`config.mk`:
```
export PLATFORM = ihp-sg13g2
export DESIGN_NAME = half_adder_core
export DESIGN_NICKNAME = d
export VERILOG_FILES = /design/src/rtl/half_adder_core.sv
export SDC_FILE = /design/constraint.sdc
export NUM_CORES = 1
export LEC_CHECK = 0
export BUFFER_PORTS_ARGS = -buffer_cell sg13g2_buf_2
export CORE_AREA = 22 22 85 88
export CTS_CLUSTER_SIZE = 7
export DETAILED_ROUTE_END_ITERATION = 10
export DIE_AREA = 0 0 107 110
export MAX_ROUTING_LAYER = Metal4
export PLACE_DENSITY = 0.53
export SYNTH_ARGS = -nofsm -noshare
export SYNTH_HDL_FRONTEND = slang
export SYNTH_SLANG_ARGS = --single-unit
```
`constraint.sdc`:
```
create_clock -name clk -period 1.07 [get_ports clk]
set_input_delay 0.214 -clock clk [delete_from_list [all_inputs] [get_ports clk]]
set_output_delay 0.214 -clock clk [all_outputs]
set_load 0.02 [all_outputs]
```
`src/rtl/half_adder_core.sv`:
```
// Bit-wise half adder: combinational sum/carry, a one-cycle registered copy
// with a valid strobe, and a saturating count of accepted pairs that carried.
module half_adder_core #(
  parameter int WIDTH = 1,
  parameter int CNT_W = 8
) (
  input  logic             clk,
  input  logic             rst_n,
  input  logic             in_valid,
  input  logic [WIDTH-1:0] a,
  input  logic [WIDTH-1:0] b,
  output logic [WIDTH-1:0] sum,
  output logic [WIDTH-1:0] carry,
  output logic [WIDTH-1:0] sum_q,
  output logic [WIDTH-1:0] carry_q,
  output logic             out_valid,
  output logic [CNT_W-1:0] carry_cnt
);

  function automatic logic [CNT_W-1:0] sat_inc(input logic [CNT_W-1:0] cnt);
    return (&cnt) ? cnt : cnt + CNT_W'(1);
  endfunction

  logic [WIDTH-1:0] w_sum_p0;
  logic [WIDTH-1:0] w_carry_p0;
  logic             w_any_carry_p0;

  logic [WIDTH-1:0] r_sum_p1;
  logic [WIDTH-1:0] r_carry_p1;
  logic             r_vld_p1;
  logic [CNT_W-1:0] r_cnt_p1;

  // Stage p0: combinational half adders, independent per bit
  assign w_sum_p0       = a ^ b;
  assign w_carry_p0     = a & b;
  assign w_any_carry_p0 = |w_carry_p0;

  assign sum   = w_sum_p0;
  assign carry = w_carry_p0;

  // Stage p1: captured pair, valid pulse and carry-event counter
  always_ff @(posedge clk or negedge rst_n) begin
    if (!rst_n) begin
      r_sum_p1   <= '0;
      r_carry_p1 <= '0;
      r_vld_p1   <= 1'b0;
      r_cnt_p1   <= '0;
    end else begin
      r_vld_p1 <= in_valid;
      if (in_valid) begin
        r_sum_p1   <= w_sum_p0;
        r_carry_p1 <= w_carry_p0;
        if (w_any_carry_p0) begin
          r_cnt_p1 <= sat_inc(r_cnt_p1);
        end
      end
    end
  end

  assign sum_q     = r_sum_p1;
  assign carry_q   = r_carry_p1;
  assign out_valid = r_vld_p1;
  assign carry_cnt = r_cnt_p1;

endmodule

```
`ihp-sg13g2_excerpts/config.mk`:
```
# Excerpt of ihp-sg13g2/config.mk
# The design's config.mk overrides what is set with ?=.
export DONT_USE_CELLS += \
sg13g2_lgcp_1 \
sg13g2_sighold \
sg13g2_slgcp_1 \
sg13g2_dfrbp_2
export IO_PLACER_V ?= Metal2
export IO_PLACER_H ?= Metal3
export CORE_MARGIN ?= 17.5
export PLACE_DENSITY ?= 0.65
export MIN_ROUTING_LAYER    ?= Metal2
export MAX_ROUTING_LAYER    ?= Metal5
```
`ihp-sg13g2_excerpts/tech.lef`:
```
# Excerpt of ihp-sg13g2/lef/sg13g2_tech.lef
LAYER Metal2
  TYPE ROUTING ;
  DIRECTION VERTICAL ;
  PITCH 0.48 ;
  WIDTH 0.20 ;
END Metal2
LAYER Metal3
  TYPE ROUTING ;
  DIRECTION HORIZONTAL ;
  PITCH 0.42 ;
  WIDTH 0.20 ;
END Metal3
LAYER Metal4
  TYPE ROUTING ;
  DIRECTION VERTICAL ;
  PITCH 0.48 ;
  WIDTH 0.20 ;
END Metal4
LAYER Metal5
  TYPE ROUTING ;
  DIRECTION HORIZONTAL ;
  PITCH 0.42 ;
  WIDTH 0.20 ;
END Metal5
# Excerpt of ihp-sg13g2/lef/sg13g2_stdcell.lef
SITE CoreSite
  CLASS CORE ;
  SIZE 0.48 BY 3.78 ;
END CoreSite
```
`ihp-sg13g2_excerpts/setRC.tcl`:
```
# Excerpt of ihp-sg13g2/setRC.tcl
# kohm/um and pF/um, for estimates until the routed wires are extracted.
set_layer_rc -layer Metal2 -resistance 2.53519E-03 -capacitance 1.69121E-04
set_layer_rc -layer Metal3 -resistance 1.54329E-03 -capacitance 1.82832E-04
set_layer_rc -layer Metal4 -resistance 6.31424E-04 -capacitance 1.66454E-04
set_layer_rc -layer Metal5 -resistance 6.84051E-04 -capacitance 8.57431E-05
set_wire_rc -signal -resistance 2.07259E-03 -capacitance 1.73072E-04
set_wire_rc -clock -resistance 2.48603E-03 -capacitance 1.44812E-04
```
`ihp-sg13g2_excerpts/cells.lib`:
```
/* Parts of the Liberty data used for synthesis and timing (excerpt, values as in the source).
   Cells: for some kinds of gate, the type with the most instances after synthesis of the first run.
   Some cells of the worst setup path after layout of the first run are included. Some of that
   path's arcs have their delay table, with only the index points near the path's slews and loads.
   Where several tables fit an arc's edges, the slowest sets its delay; tables that set no delay on
   this path are left out. Everything else is left out. */
/* ihp-sg13g2/lib/sg13g2_stdcell_typ_1p20V_25C.lib */
library (sg13g2_stdcell_typ_1p20V_25C) {
  delay_model : table_lookup;
  capacitive_load_unit (1,pf);
  leakage_power_unit : "1pW";
  time_unit : "1ns";
  voltage_unit : "1V";
  input_threshold_pct_fall : 50;
  input_threshold_pct_rise : 50;
  nom_temperature : 25;
  nom_voltage : 1.2;
  output_threshold_pct_fall : 50;
  output_threshold_pct_rise : 50;
  slew_lower_threshold_pct_fall : 20;
  slew_lower_threshold_pct_rise : 20;
  slew_upper_threshold_pct_fall : 80;
  slew_upper_threshold_pct_rise : 80;
  operating_conditions (sg13g2_stdcell_typ_1p20V_25C) {
    process : 1;
    temperature : 25;
    voltage : 1.2;
  }
  lu_table_template (TIMING_DELAY_7x7ds1) {
    variable_1 : input_net_transition;
    variable_2 : total_output_net_capacitance;
  }
  cell (sg13g2_a21oi_1) {
    area : 9.072;
    cell_leakage_power : 114.477;
    pin (Y) {
      direction : "output";
      function : "!((A1*A2)+B1)";
      max_capacitance : 0.3;
    }
    pin (A1) {
      direction : "input";
      capacitance : 0.00301392;
    }
    pin (A2) {
      direction : "input";
      capacitance : 0.00304949;
    }
    pin (B1) {
      direction : "input";
      capacitance : 0.00287829;
    }
  }
  cell (sg13g2_and4_1) {
    area : 14.5152;
    pin (X) {
      direction : "output";
      function : "(A*B*C*D)";
      max_capacitance : 0.3;
      timing () {
        related_pin : "C";
        timing_sense : positive_unate;
        timing_type : combinational;
        cell_rise (TIMING_DELAY_7x7ds1) {
          index_1 ("0.0186, 0.0966, 0.174");
          index_2 ("0.001, 0.0234");
          values ( \
            "0.135677, 0.218892", \
            "0.163985, 0.247489", \
            "0.185561, 0.270213" \
          );
        }
      }
    }
    pin (A) {
      direction : "input";
      capacitance : 0.00236977;
    }
    pin (B) {
      direction : "input";
      capacitance : 0.00249579;
    }
    pin (C) {
      direction : "input";
      capacitance : 0.00249119;
    }
    pin (D) {
      direction : "input";
      capacitance : 0.00249915;
    }
  }
  cell (sg13g2_dfrbpq_1) {
    area : 48.9888;
    cell_leakage_power : 510.516;
    pin (Q) {
      direction : "output";
      function : "IQ";
      max_capacitance : 0.3;
      timing () {
        related_pin : "CLK";
        timing_sense : non_unate;
        timing_type : rising_edge;
        cell_rise (TIMING_DELAY_7x7ds1) {
          index_1 ("0.0186, 0.0966");
          index_2 ("0.001, 0.0234, 0.039");
          values ( \
            "0.156312, 0.221556, 0.264872", \
            "0.193883, 0.259702, 0.303134" \
          );
        }
      }
    }
    pin (CLK) {
      direction : "input";
      capacitance : 0.00276968;
    }
    pin (D) {
      direction : "input";
      capacitance : 0.00141962;
    }
    pin (RESET_B) {
      direction : "input";
      capacitance : 0.00508666;
    }
    ff (IQ,IQN) {
      clear : "RESET_B'";
      clocked_on : "CLK";
      next_state : "D";
    }
  }
  cell (sg13g2_inv_1) {
    area : 5.4432;
    cell_leakage_power : 63.0032;
    pin (Y) {
      direction : "output";
      function : "!(A)";
      max_capacitance : 0.3;
    }
    pin (A) {
      direction : "input";
      capacitance : 0.00286745;
    }
  }
  cell (sg13g2_mux2_1) {
    area : 18.144;
    cell_leakage_power : 246.339;
    pin (X) {
      direction : "output";
      function : "(!S*A0)+(S*A1)";
      max_capacitance : 0.3;
      timing () {
        related_pin : "S";
        timing_sense : negative_unate;
        timing_type : combinational;
        when : "(A0 * !A1)";
        cell_fall (TIMING_DELAY_7x7ds1) {
          index_1 ("0.0186, 0.0966, 0.174");
          index_2 ("0.001, 0.0234");
          values ( \
            "0.138607, 0.204684", \
            "0.171992, 0.237997", \
            "0.193266, 0.259153" \
          );
        }
      }
    }
    pin (A0) {
      direction : "input";
      capacitance : 0.00278055;
    }
    pin (A1) {
      direction : "input";
      capacitance : 0.00288461;
    }
    pin (S) {
      direction : "input";
      capacitance : 0.00505031;
    }
  }
}
```
* Use of the excerpt's cells after synthesis of the first run *
instances and area
  cell type                      count  area of all instances (µm²)
  dfrbpq_1                       11     538.9
  a21oi_1                        6      54.4
  mux2_1                         4      72.6
  inv_1                          4      21.8
  and4_1                         3      43.5
  types not in the excerpt (11)  17     172.4
  total                          45     903.6

* Slew, load and delay along the final worst setup path of the first run *
Extracted parasitics: loads include the wires, and delays are computed at the effective capacitance, not at the whole load.

start of the path
  path kind = reg2reg
  clock arrival at the launching flip-flop = 0.1619 ns

arcs
  cell type  pins    edges       wire delay to the input (ns)  slew at the input (ns)  load capacitance (pF)  cell delay (ns)  arrival at the output (ns)
  dfrbpq_1   CLK->Q  rise->rise  0.0000                        0.0641                  0.0200                 0.2337           0.3956
  and4_1     C->X    rise->rise  0.0003                        0.0887                  0.0158                 0.2163           0.6122
  and4_1     C->X    rise->rise  0.0001                        0.0869                  0.0095                 0.1921           0.8045
  mux2_1     S->X    rise->fall  0.0001                        0.0621                  0.0017                 0.1594           0.9640

end of the path
  arrival = 0.9640 ns
  data required time = 1.1218 ns
  slack = 0.1577 ns

==> flow_summary_export.csv, run 1 <==
group,metric,value,unit
power,leakagePower,184.0,nW
placed_design,port_buffers,17,
sta,rsz0062_at_grt,"false",
route,avgViaCountPerCell,5.400,
critical_path,r2r_cells,3,
floorplan,num_rows,17,
logic_synthesis,yosys.area.top_type_share,59.64,%
cts,cts_buffers,3,
grt,grt_start_max_net_pins,9,
critical_path,cp.arrival,960,ps
cells_and_area,area_growth,24.10,%
route,drt_iter0_drc,26,
placed_design,dp_cells,66,
cts,clk_latency,160,ps
cts,cts.sinks,11,
sta,relSlewSlack,94.29,%
critical_path,worst_setup_path_start_kind,"register",
sta,worstMarginPinSlew,143.1,ps
floorplan,dieHeight,110,µm
cells_and_area,antennaDiodeCount,0,
sta,drv_fanout,0,
route,dr.max_layer_used,"Metal4",
sta,hold_viol,0,
floorplan,start_util,22.36,%
cts,cts_setup_buffers,0,
route,drt-pass1-iter-count,2,
critical_path,cp_max_fo,5,
logic_synthesis,synth_area_leaders,"dfrbpq_1 60%, mux2_1 8.0%, a21oi_1 6.0%",
placed_design,dp_worst_setup_slack,110.3,ps
cells_and_area,final_cell_count_no_fill,70,
floorplan,fp.dieW,107,µm
logic_synthesis,ys.flop_type,"dfrbpq_1",
grt,grt_overflow,0,
sta,tns,0,ps
sta,finalCritPeriodShare,85.26,%
logic_synthesis,yosysMostFrequentCell,"dfrbpq_1",
sta,fmax,1096,MHz
cts,clk_pin_slew,60,ps
sta,fin_crit,912.3,ps
power,peakVddDrop,2390,µV
critical_path,critPathRequiredTime,1120,ps
grt,antenna_found_initial,0,
sta,setup_viol,0,
route,ant_nets,0,
cts,clk_path_buf_depth,2,
floorplan,n_tap_cell,0,
cts,cts_tree,"done",
route,metal2Wirelength,931,µm
route,wl,1755,µm
logic_synthesis,syn_inst,45,
min_path,min_path_type,"in -> reg",
grt,grt_pass1_vias,408,
floorplan,core_area,4041,µm²
min_path,holdPathStages,1,
route,avgRoutedWirePerCell,25.07,µm
grt,grt_pass1_wl,2707,µm
route,metal4_length,11,µm
cts,ctsHoldBuffers,0,
status,status,"completed",
logic_synthesis,synth_cell_types,16,
power,p_per_area,1049,nW/µm²
grt,track_usage,3.049,%
cts,h-tree-depth,1,
logic_synthesis,yosysTopAreaCell,"dfrbpq_1",
logic_synthesis,synthTopCellsByCount,"11 x dfrbpq_1, 6 x a21oi_1, 4 x inv_1, 4 x mux2_1",
route,drc_errors,0,
sta,fin_ws,157.7,ps
cells_and_area,fillers,290,
placed_design,place_hpwl,1480,µm
cts,cts-root-buf,"buf_2",
cts,ctsResizeCount,0,
cells_and_area,fin_nets,76,
sta,slew_viol_final,0,
logic_synthesis,yosys_register_bits,11,
route,wl_metal3,813,µm
logic_synthesis,synth_area_per_cell,20.08,µm²
logic_synthesis,synth_fp_nets,50,
cells_and_area,seqCellArea,538.9,µm²
logic_synthesis,syn_area,903.6,µm²
floorplan,dieArea,11770,µm²
placed_design,place_congestion,0.5848,
sta,skew,3.242,ps
critical_path,crit_type,"reg -> reg",
route,routed-via-count,378,
job,drv_cap,0,
logic_synthesis,synth_warnings,1,
logic_synthesis,synth-seq-area-share,59.64,%
critical_path,endpoint_kind,"register",
floorplan,ios,18,
cells_and_area,multi_input_area,342.9,µm²
cells_and_area,drive_above_1_share,30.00,%
cells in the final DEF (no fill, tap or decap):
master     n
nand2b_1   1
buf_2     21
xor2_1     1
and3_1     1
nand2_1    2
nor3_1     1
buf_1      3
nand4_1    3
a21oi_1    6
inv_1      5
and2_1     1
o21ai_1    1
nor2b_1    1
nand3_1    3
dfrbpq_1  11
and4_1     3
mux2_1     4
a21o_1     2
kinds of logic after synthesis:
kind of cell | after synthesis | synth area share (%)
AOI/OAI and AO/OA | 9 | 9.839
muxes | 4 | 8.032
DFF | 11 | 59.64
and+or+nand+nor | 16 | 18.47
buffers and inverters | 4 | 2.410
xor gates and xnor gates | 1 | 1.606
flip-flops by register name (all words and copies together), names as in the netlist:
signal     count
carry_cnt      8
carry_q        1
out_valid      1
sum_q          1
metal layers:
layer | GRT usage, % | vias to the layer above
Metal1 | - | 222
Metal2 | 5.270 | 154
Metal3 | 3.694 | 2
Metal4 | 0 | 0
Metal5 | - | -
through the flow:
step	area [µm²]	hold slack, ps	total power, W	utilization [%]
floorplan	903.6	246.2	0.0009018	-
global placement	1089	299.4	0.001056	26.94
detailed placement	1089	284.7	0.001056	26.94
CTS	1121	163.7	0.001195	27.75
global route	1121	157.9	0.001244	27.75
finish	1121	171.5	0.001176	27.75
power by group:
part           internal, W  switching, W  total [W]
logic             0.000125      0.000178   0.000303
clock network    0.0000588     0.0000825   0.000142
registers         0.000684     0.0000475   0.000731
critical path, stage by stage, from the launching register on:
cell and delay (ps):
dfrbpq_1 230, and4_1 220, and4_1 190, mux2_1 160
cell type report:
cell class / count / share of cell area, %
Multi-Input combinational cell: 30 / 30.58
Sequential cell: 11 / 48.06
Clock inverter: 1 / 0.4854
Timing Repair Buffer: 21 / 16.50
Clock buffer: 3 / 2.427
Inverter: 4 / 1.942
final timing paths:
path / slack (ps) / start / end
max: 160 / carry_cnt[3] / carry_cnt[6]
min: 170 / in_valid / out_valid
max reg2reg: 160 / carry_cnt[3] / carry_cnt[6]
min reg2reg: 300 / carry_q / carry_q
max in group asynchronous: 630 / rst_n / carry_cnt[5]
min in group asynchronous: 240 / rst_n / sum_q
(Power assumes the default switching activity.)
==> run 2, diff against run 1 <==
==> constraint.sdc (replaced) <==
create_clock -name clk -period 1.07 [get_ports clk]
set_input_delay 0.107 -clock clk [delete_from_list [all_inputs] [get_ports clk]]
set_output_delay 0.107 -clock clk [all_outputs]
set_load 0.02 [all_outputs]
==> flow_summary_export.csv, run 2 (synthesis results as in run 1) <==
group,metric,value,unit
cts,cts.sinks,11,
cts,ctsResizeCount,0,
grt,track_usage,3.099,%
cells_and_area,final_cell_mix,"20 x buf_2, 11 x dfrbpq_1, 6 x a21oi_1",
cells_and_area,final_cell_area,1112,µm²
sta,relSlewSlack,92.62,%
route,ant_nets,0,
critical_path,startpoint,"carry_cnt[3]",
cts,cts_setup_buffers,0,
critical_path,critPathRequiredTime,1130,ps
cts,clk_path_buf_depth,2,
cells_and_area,layout_commonest_cell,"buf_2",
floorplan,core_area,4041,µm²
critical_path,crit_top_cell,"and4_1",
critical_path,endpoint_kind,"register",
critical_path,r2r-end,"carry_cnt[6]",
sta,fin_ws,150.1,ps
route,avgRoutedWirePerCell,25.80,µm
placed_design,place_hpwl,1432,µm
floorplan,start_util,22.36,%
sta,setup_viol,0,
critical_path,cp.arrival,980,ps
floorplan,dieHeight,110,µm
placed_design,place_congestion,0.5819,
status,status,"completed",
critical_path,worst_setup_path_start_kind,"register",
cts,clk_pin_slew,60,ps
floorplan,dieArea,11770,µm²
cts,cts-root-buf,"buf_2",
floorplan,n_tap_cell,0,
floorplan,num_rows,17,
route,avgViaCountPerCell,5.812,
critical_path,crit_path_end,"carry_cnt[6]",
sta,rsz0062_at_grt,"false",
sta,drv_fanout,0,
power,peakVddDrop,4247,µV
critical_path,rrSetupSlack,150,ps
critical_path,crit_type,"reg -> reg",
cts,h-tree-depth,1,
placed_design,postPlaceCellArea,1080,µm²
sta,skew,0.1686,ps
sta,fin_crit,919.9,ps
sta,hold_viol,0,
route,routed-via-count,401,
critical_path,cp_slowest_cell,"dfrbpq_1",
placed_design,port_buffers,17,
grt,grt_pass1_wl,2736,µm
sta,fmax,1087,MHz
cts,ctsHoldBuffers,0,
grt,antenna_found_initial,0,
sta,hold_ws,64.79,ps
sta,tns,0,ps
floorplan,fp.dieW,107,µm
grt,grt_start_max_net_pins,7,
route,drc_errors,0,
cells_and_area,largest_reg_flops,8,
min_path,min_path_type,"in -> reg",
grt,grt_pass1_vias,422,
floorplan,ios,18,
route,wl,1780,µm
sta,finalCritPeriodShare,85.97,%
cts,cts_buffers,3,
cells_and_area,fin_nets,75,
cells_and_area,drive_above_1_share,28.99,%
sta,worstMarginPinSlew,185.1,ps
route,drt_iter0_drc,18,
sta,slew_viol_final,0,
cells_and_area,fillers,290,
placed_design,dp_worst_setup_slack,163.3,ps
critical_path,slowest_delay,240,ps
power,leakagePower,185.0,nW
cells_and_area,antennaDiodeCount,0,
job,drv_cap,0,
critical_path,worstReg2RegStart,"carry_cnt[3]",
power,p_per_area,1056,nW/µm²
cts,cts_tree,"done",
critical_path,cp_max_fo,5,
critical_path,crit_chain,"and4_1 > and4_1 > mux2_1",
route,drt-pass1-iter-count,3,
grt,grt_overflow,0,
critical_path,r2r_cells,3,
cts,clk_latency,160,ps
cells_and_area,area_growth,23.09,%
==> run 2: worst max-delay path, delay by kind of cell (launching register included) <==
kind          cells  cell delay (ps)
flops             1              240
simple gates      2              410
mux               1              160
==> run 2: cell type report <==
type                    instances  area, µm²  area share (%)
flip-flops and latches         11      538.9           48.45
inverters                       4      21.77           1.958
repair buffers                 20      176.0           15.82
clock inverters                 1      5.443          0.4894
clock buffers                   3      27.22           2.447
multi-input cells              30      342.9           30.83
==> run 2: how the worst min path moves through the flow <==
| stage | to | cells after the start | slack, ps | from |
|---|---|---|---|---|
| floorplan | out_valid | 0 | 140 | in_valid |
| global placement | out_valid | 1 | 240 | in_valid |
| detailed placement | out_valid | 1 | 240 | in_valid |
| CTS | out_valid | 1 | 60 | in_valid |
| global route | out_valid | 1 | 50 | in_valid |
| finish | out_valid | 1 | 60 | in_valid |
==> run 2: stage by stage <==
step           cells  util [%]  power [W]
2_1_floorplan     45         -  0.0009018
6_report          69     27.53   0.001174
3_3_place_gp      65     26.72   0.001045
4_1_cts           69     27.53   0.001190
5_1_grt           69     27.53   0.001230
3_5_place_dp      65     26.72   0.001048
==> run 2: power by group <==
part	total (W)	internal [W]	switching, W
clock network	0.000142	0.0000588	0.0000831
logic	0.000285	0.000119	0.000166
registers	0.000747	0.000684	0.0000626
==> run 2: metal layers <==
layer	part of all wire (%)	routed length (µm)	global-route usage, %	vias up
Metal5	0	0	-	-
Metal4	0.17	3	0	0
Metal3	47	842	3.790	2
Metal2	52	933	5.310	179
Metal1	-	-	-	220
==> run 3, diff against run 2 <==
==> config.mk (replaced) <==
export PLATFORM = ihp-sg13g2
export DESIGN_NAME = half_adder_core
export DESIGN_NICKNAME = d
export VERILOG_FILES = /design/src/rtl/half_adder_core.sv
export SDC_FILE = /design/constraint.sdc
export NUM_CORES = 1
export LEC_CHECK = 0
export CORE_AREA = 22 22 85 88
export DETAILED_ROUTE_END_ITERATION = 10
export DIE_AREA = 0 0 107 110
export DONT_BUFFER_PORTS = 1
export MAX_ROUTING_LAYER = Metal4
export SYNTH_ARGS = -nofsm -noshare
export SYNTH_HDL_FRONTEND = slang
export SYNTH_SLANG_ARGS = --single-unit
==> flow_summary_export.csv, run 3 (synthesis results as in run 1) <==
group,metric,value,unit
status,status,"completed",
grt,grt_pass1_wl,2829,µm
critical_path,critPathRequiredTime,1130,ps
cells_and_area,layout_commonest_cell,"dfrbpq_1",
sta,hold_viol,0,
critical_path,rrSetupSlack,160,ps
cts,ctsResizeCount,0,
power,p_int,0.0008304,W
critical_path,worst_setup_path_start_kind,"register",
floorplan,dieArea,11770,µm²
cells_and_area,largest_reg_flops,8,
sta,tns,0,ps
route,drt_iter0_drc,16,
critical_path,crit_type,"reg -> reg",
grt,antenna_found_initial,0,
cts,clk_path_buf_depth,2,
route,avgRoutedWirePerCell,31.41,µm
critical_path,cp.arrival,970,ps
placed_design,place_hpwl,1457,µm
sta,relSlewSlack,89.78,%
power,p_per_area,1101,nW/µm²
sta,skew,8.294,ps
floorplan,num_rows,17,
sta,fin_crit,914.8,ps
route,ant_nets,0,
power,sequentialPowerShare,64.7,%
sta,worstMarginPinSlew,256.2,ps
critical_path,endpoint_kind,"register",
route,routed-via-count,383,
route,avgViaCountPerCell,6.492,
sta,slew_viol_final,0,
route,drt-pass1-iter-count,4,
sta,fmax,1093,MHz
cells_and_area,area_growth,13.85,%
cells_and_area,fillers,289,
cells_and_area,antennaDiodeCount,0,
critical_path,worstReg2RegStart,"carry_cnt[1]",
floorplan,fp.dieW,107,µm
cells_and_area,drive_above_1_share,6.780,%
sta,rsz0062_at_grt,"false",
grt,track_usage,3.385,%
critical_path,r2r_cells,4,
route,metal2Wirelength,918,µm
route,wl,1853,µm
power,clkPwrFrac,12.9,%
sta,setup_viol,0,
grt,grt_pass1_vias,408,
grt,grt_start_max_net_pins,12,
cts,cts_tree,"done",
cts,cts_setup_buffers,0,
placed_design,port_buffers,0,
grt,grt_overflow,0,
cts,cts-root-buf,"buf_2",
power,peakVddDrop,4433,µV
sta,hold_ws,27.01,ps
floorplan,ios,18,
floorplan,dieHeight,110,µm
cts,cts_buffers,3,
cts,clk_pin_slew,70,ps
route,metal4_length,3,µm
sta,finalCritPeriodShare,85.49,%
critical_path,startpoint,"carry_cnt[1]",
cts,h-tree-depth,1,
cells_and_area,fin_nets,65,
min_path,min_path_type,"in -> async",
cts,clk_latency,170,ps
cells_and_area,final_cell_mix,"11 x dfrbpq_1, 7 x buf_1, 6 x a21oi_1",
sta,drv_fanout,0,
critical_path,r2r-end,"carry_cnt[4]",
power,power_frac_comb,22.4,%
placed_design,place_congestion,0.5969,
critical_path,cp_max_fo,6,
job,drv_cap,0,
route,drc_errors,0,
route,wl_metal3,931,µm
floorplan,core_area,4041,µm²
critical_path,crit_path_end,"carry_cnt[4]",
power,p_switching,0.0003024,W
power,leakagePower,190.0,nW
cts,cts.sinks,11,
floorplan,start_util,22.36,%
cts,ctsHoldBuffers,1,
power,switching_share,26.69,%
floorplan,n_tap_cell,0,
-- run 3: changes by cell type in the layout (fill, tap and decap cells not counted) --
cell           previous run  this run
buf_2                    20         4
buf_1                     3         7
dlygate4sd3_1             0         2
-- run 3: layout make-up --
type                    instances  area (µm²)  area share, %
flip-flops and latches         11       538.9          52.38
multi-input cells              30       342.9          33.33
repair buffers                 10       92.53          8.995
clock buffers                   3       27.22          2.646
inverters                       4       21.77          2.116
clock inverters                 1       5.443         0.5291
-- run 3: per-stage QoR --
stage                     setup WS [ps]  power (W)  util (%)  cells  instance area (µm²)
after floorplan                   131.2  0.0009018         -     45                903.6
after global routing              56.29   0.001195     25.46     59                 1029
after detailed placement          181.5  0.0009982     23.84     53                963.4
after global placement            220.9  0.0009890     23.84     53                963.4
after CTS                         160.3   0.001145     25.06     58                 1012
final                             155.2   0.001133     25.46     59                 1029
-- run 3: worst min path at each step --
stage | from | to | slack (ps)
after floorplan | in_valid | out_valid | 140
after global placement | in_valid | out_valid | 140
after detailed placement | in_valid | out_valid | 140
after CTS | in_valid | carry_q | 0.6
after global routing | rst_n | carry_cnt[1] | 10
final | rst_n | carry_cnt[4] | 30
-- run 3: critical path, stage by stage, from the launching register on --
cell and delay, ps:
dfrbpq_1 200, buf_1 190, nand4_1 150, nor3_1 160, a21oi_1 90
-- run 3: power by group through the flow --
stage | Clock [W] | Sequential (W) | Combinational (W)
finish | 0.000146 | 0.000733 | 0.000254
global route | 0.000168 | 0.000741 | 0.000286
CTS | 0.000154 | 0.000732 | 0.000259
detailed placement | 0 | 0.000742 | 0.000256
global placement | 0 | 0.000740 | 0.000249
floorplan | 0 | 0.000816 | 0.0000856
-- run 3: per-layer routing --
metal / GRT usage [%] / up-vias / part of all wire [%]
Metal2: 5.310 / 178 / 50
Metal1: - / 201 / -
Metal5: - / - / 0
Metal4: 0 / 0 / 0.16
Metal3: 4.522 / 4 / 50
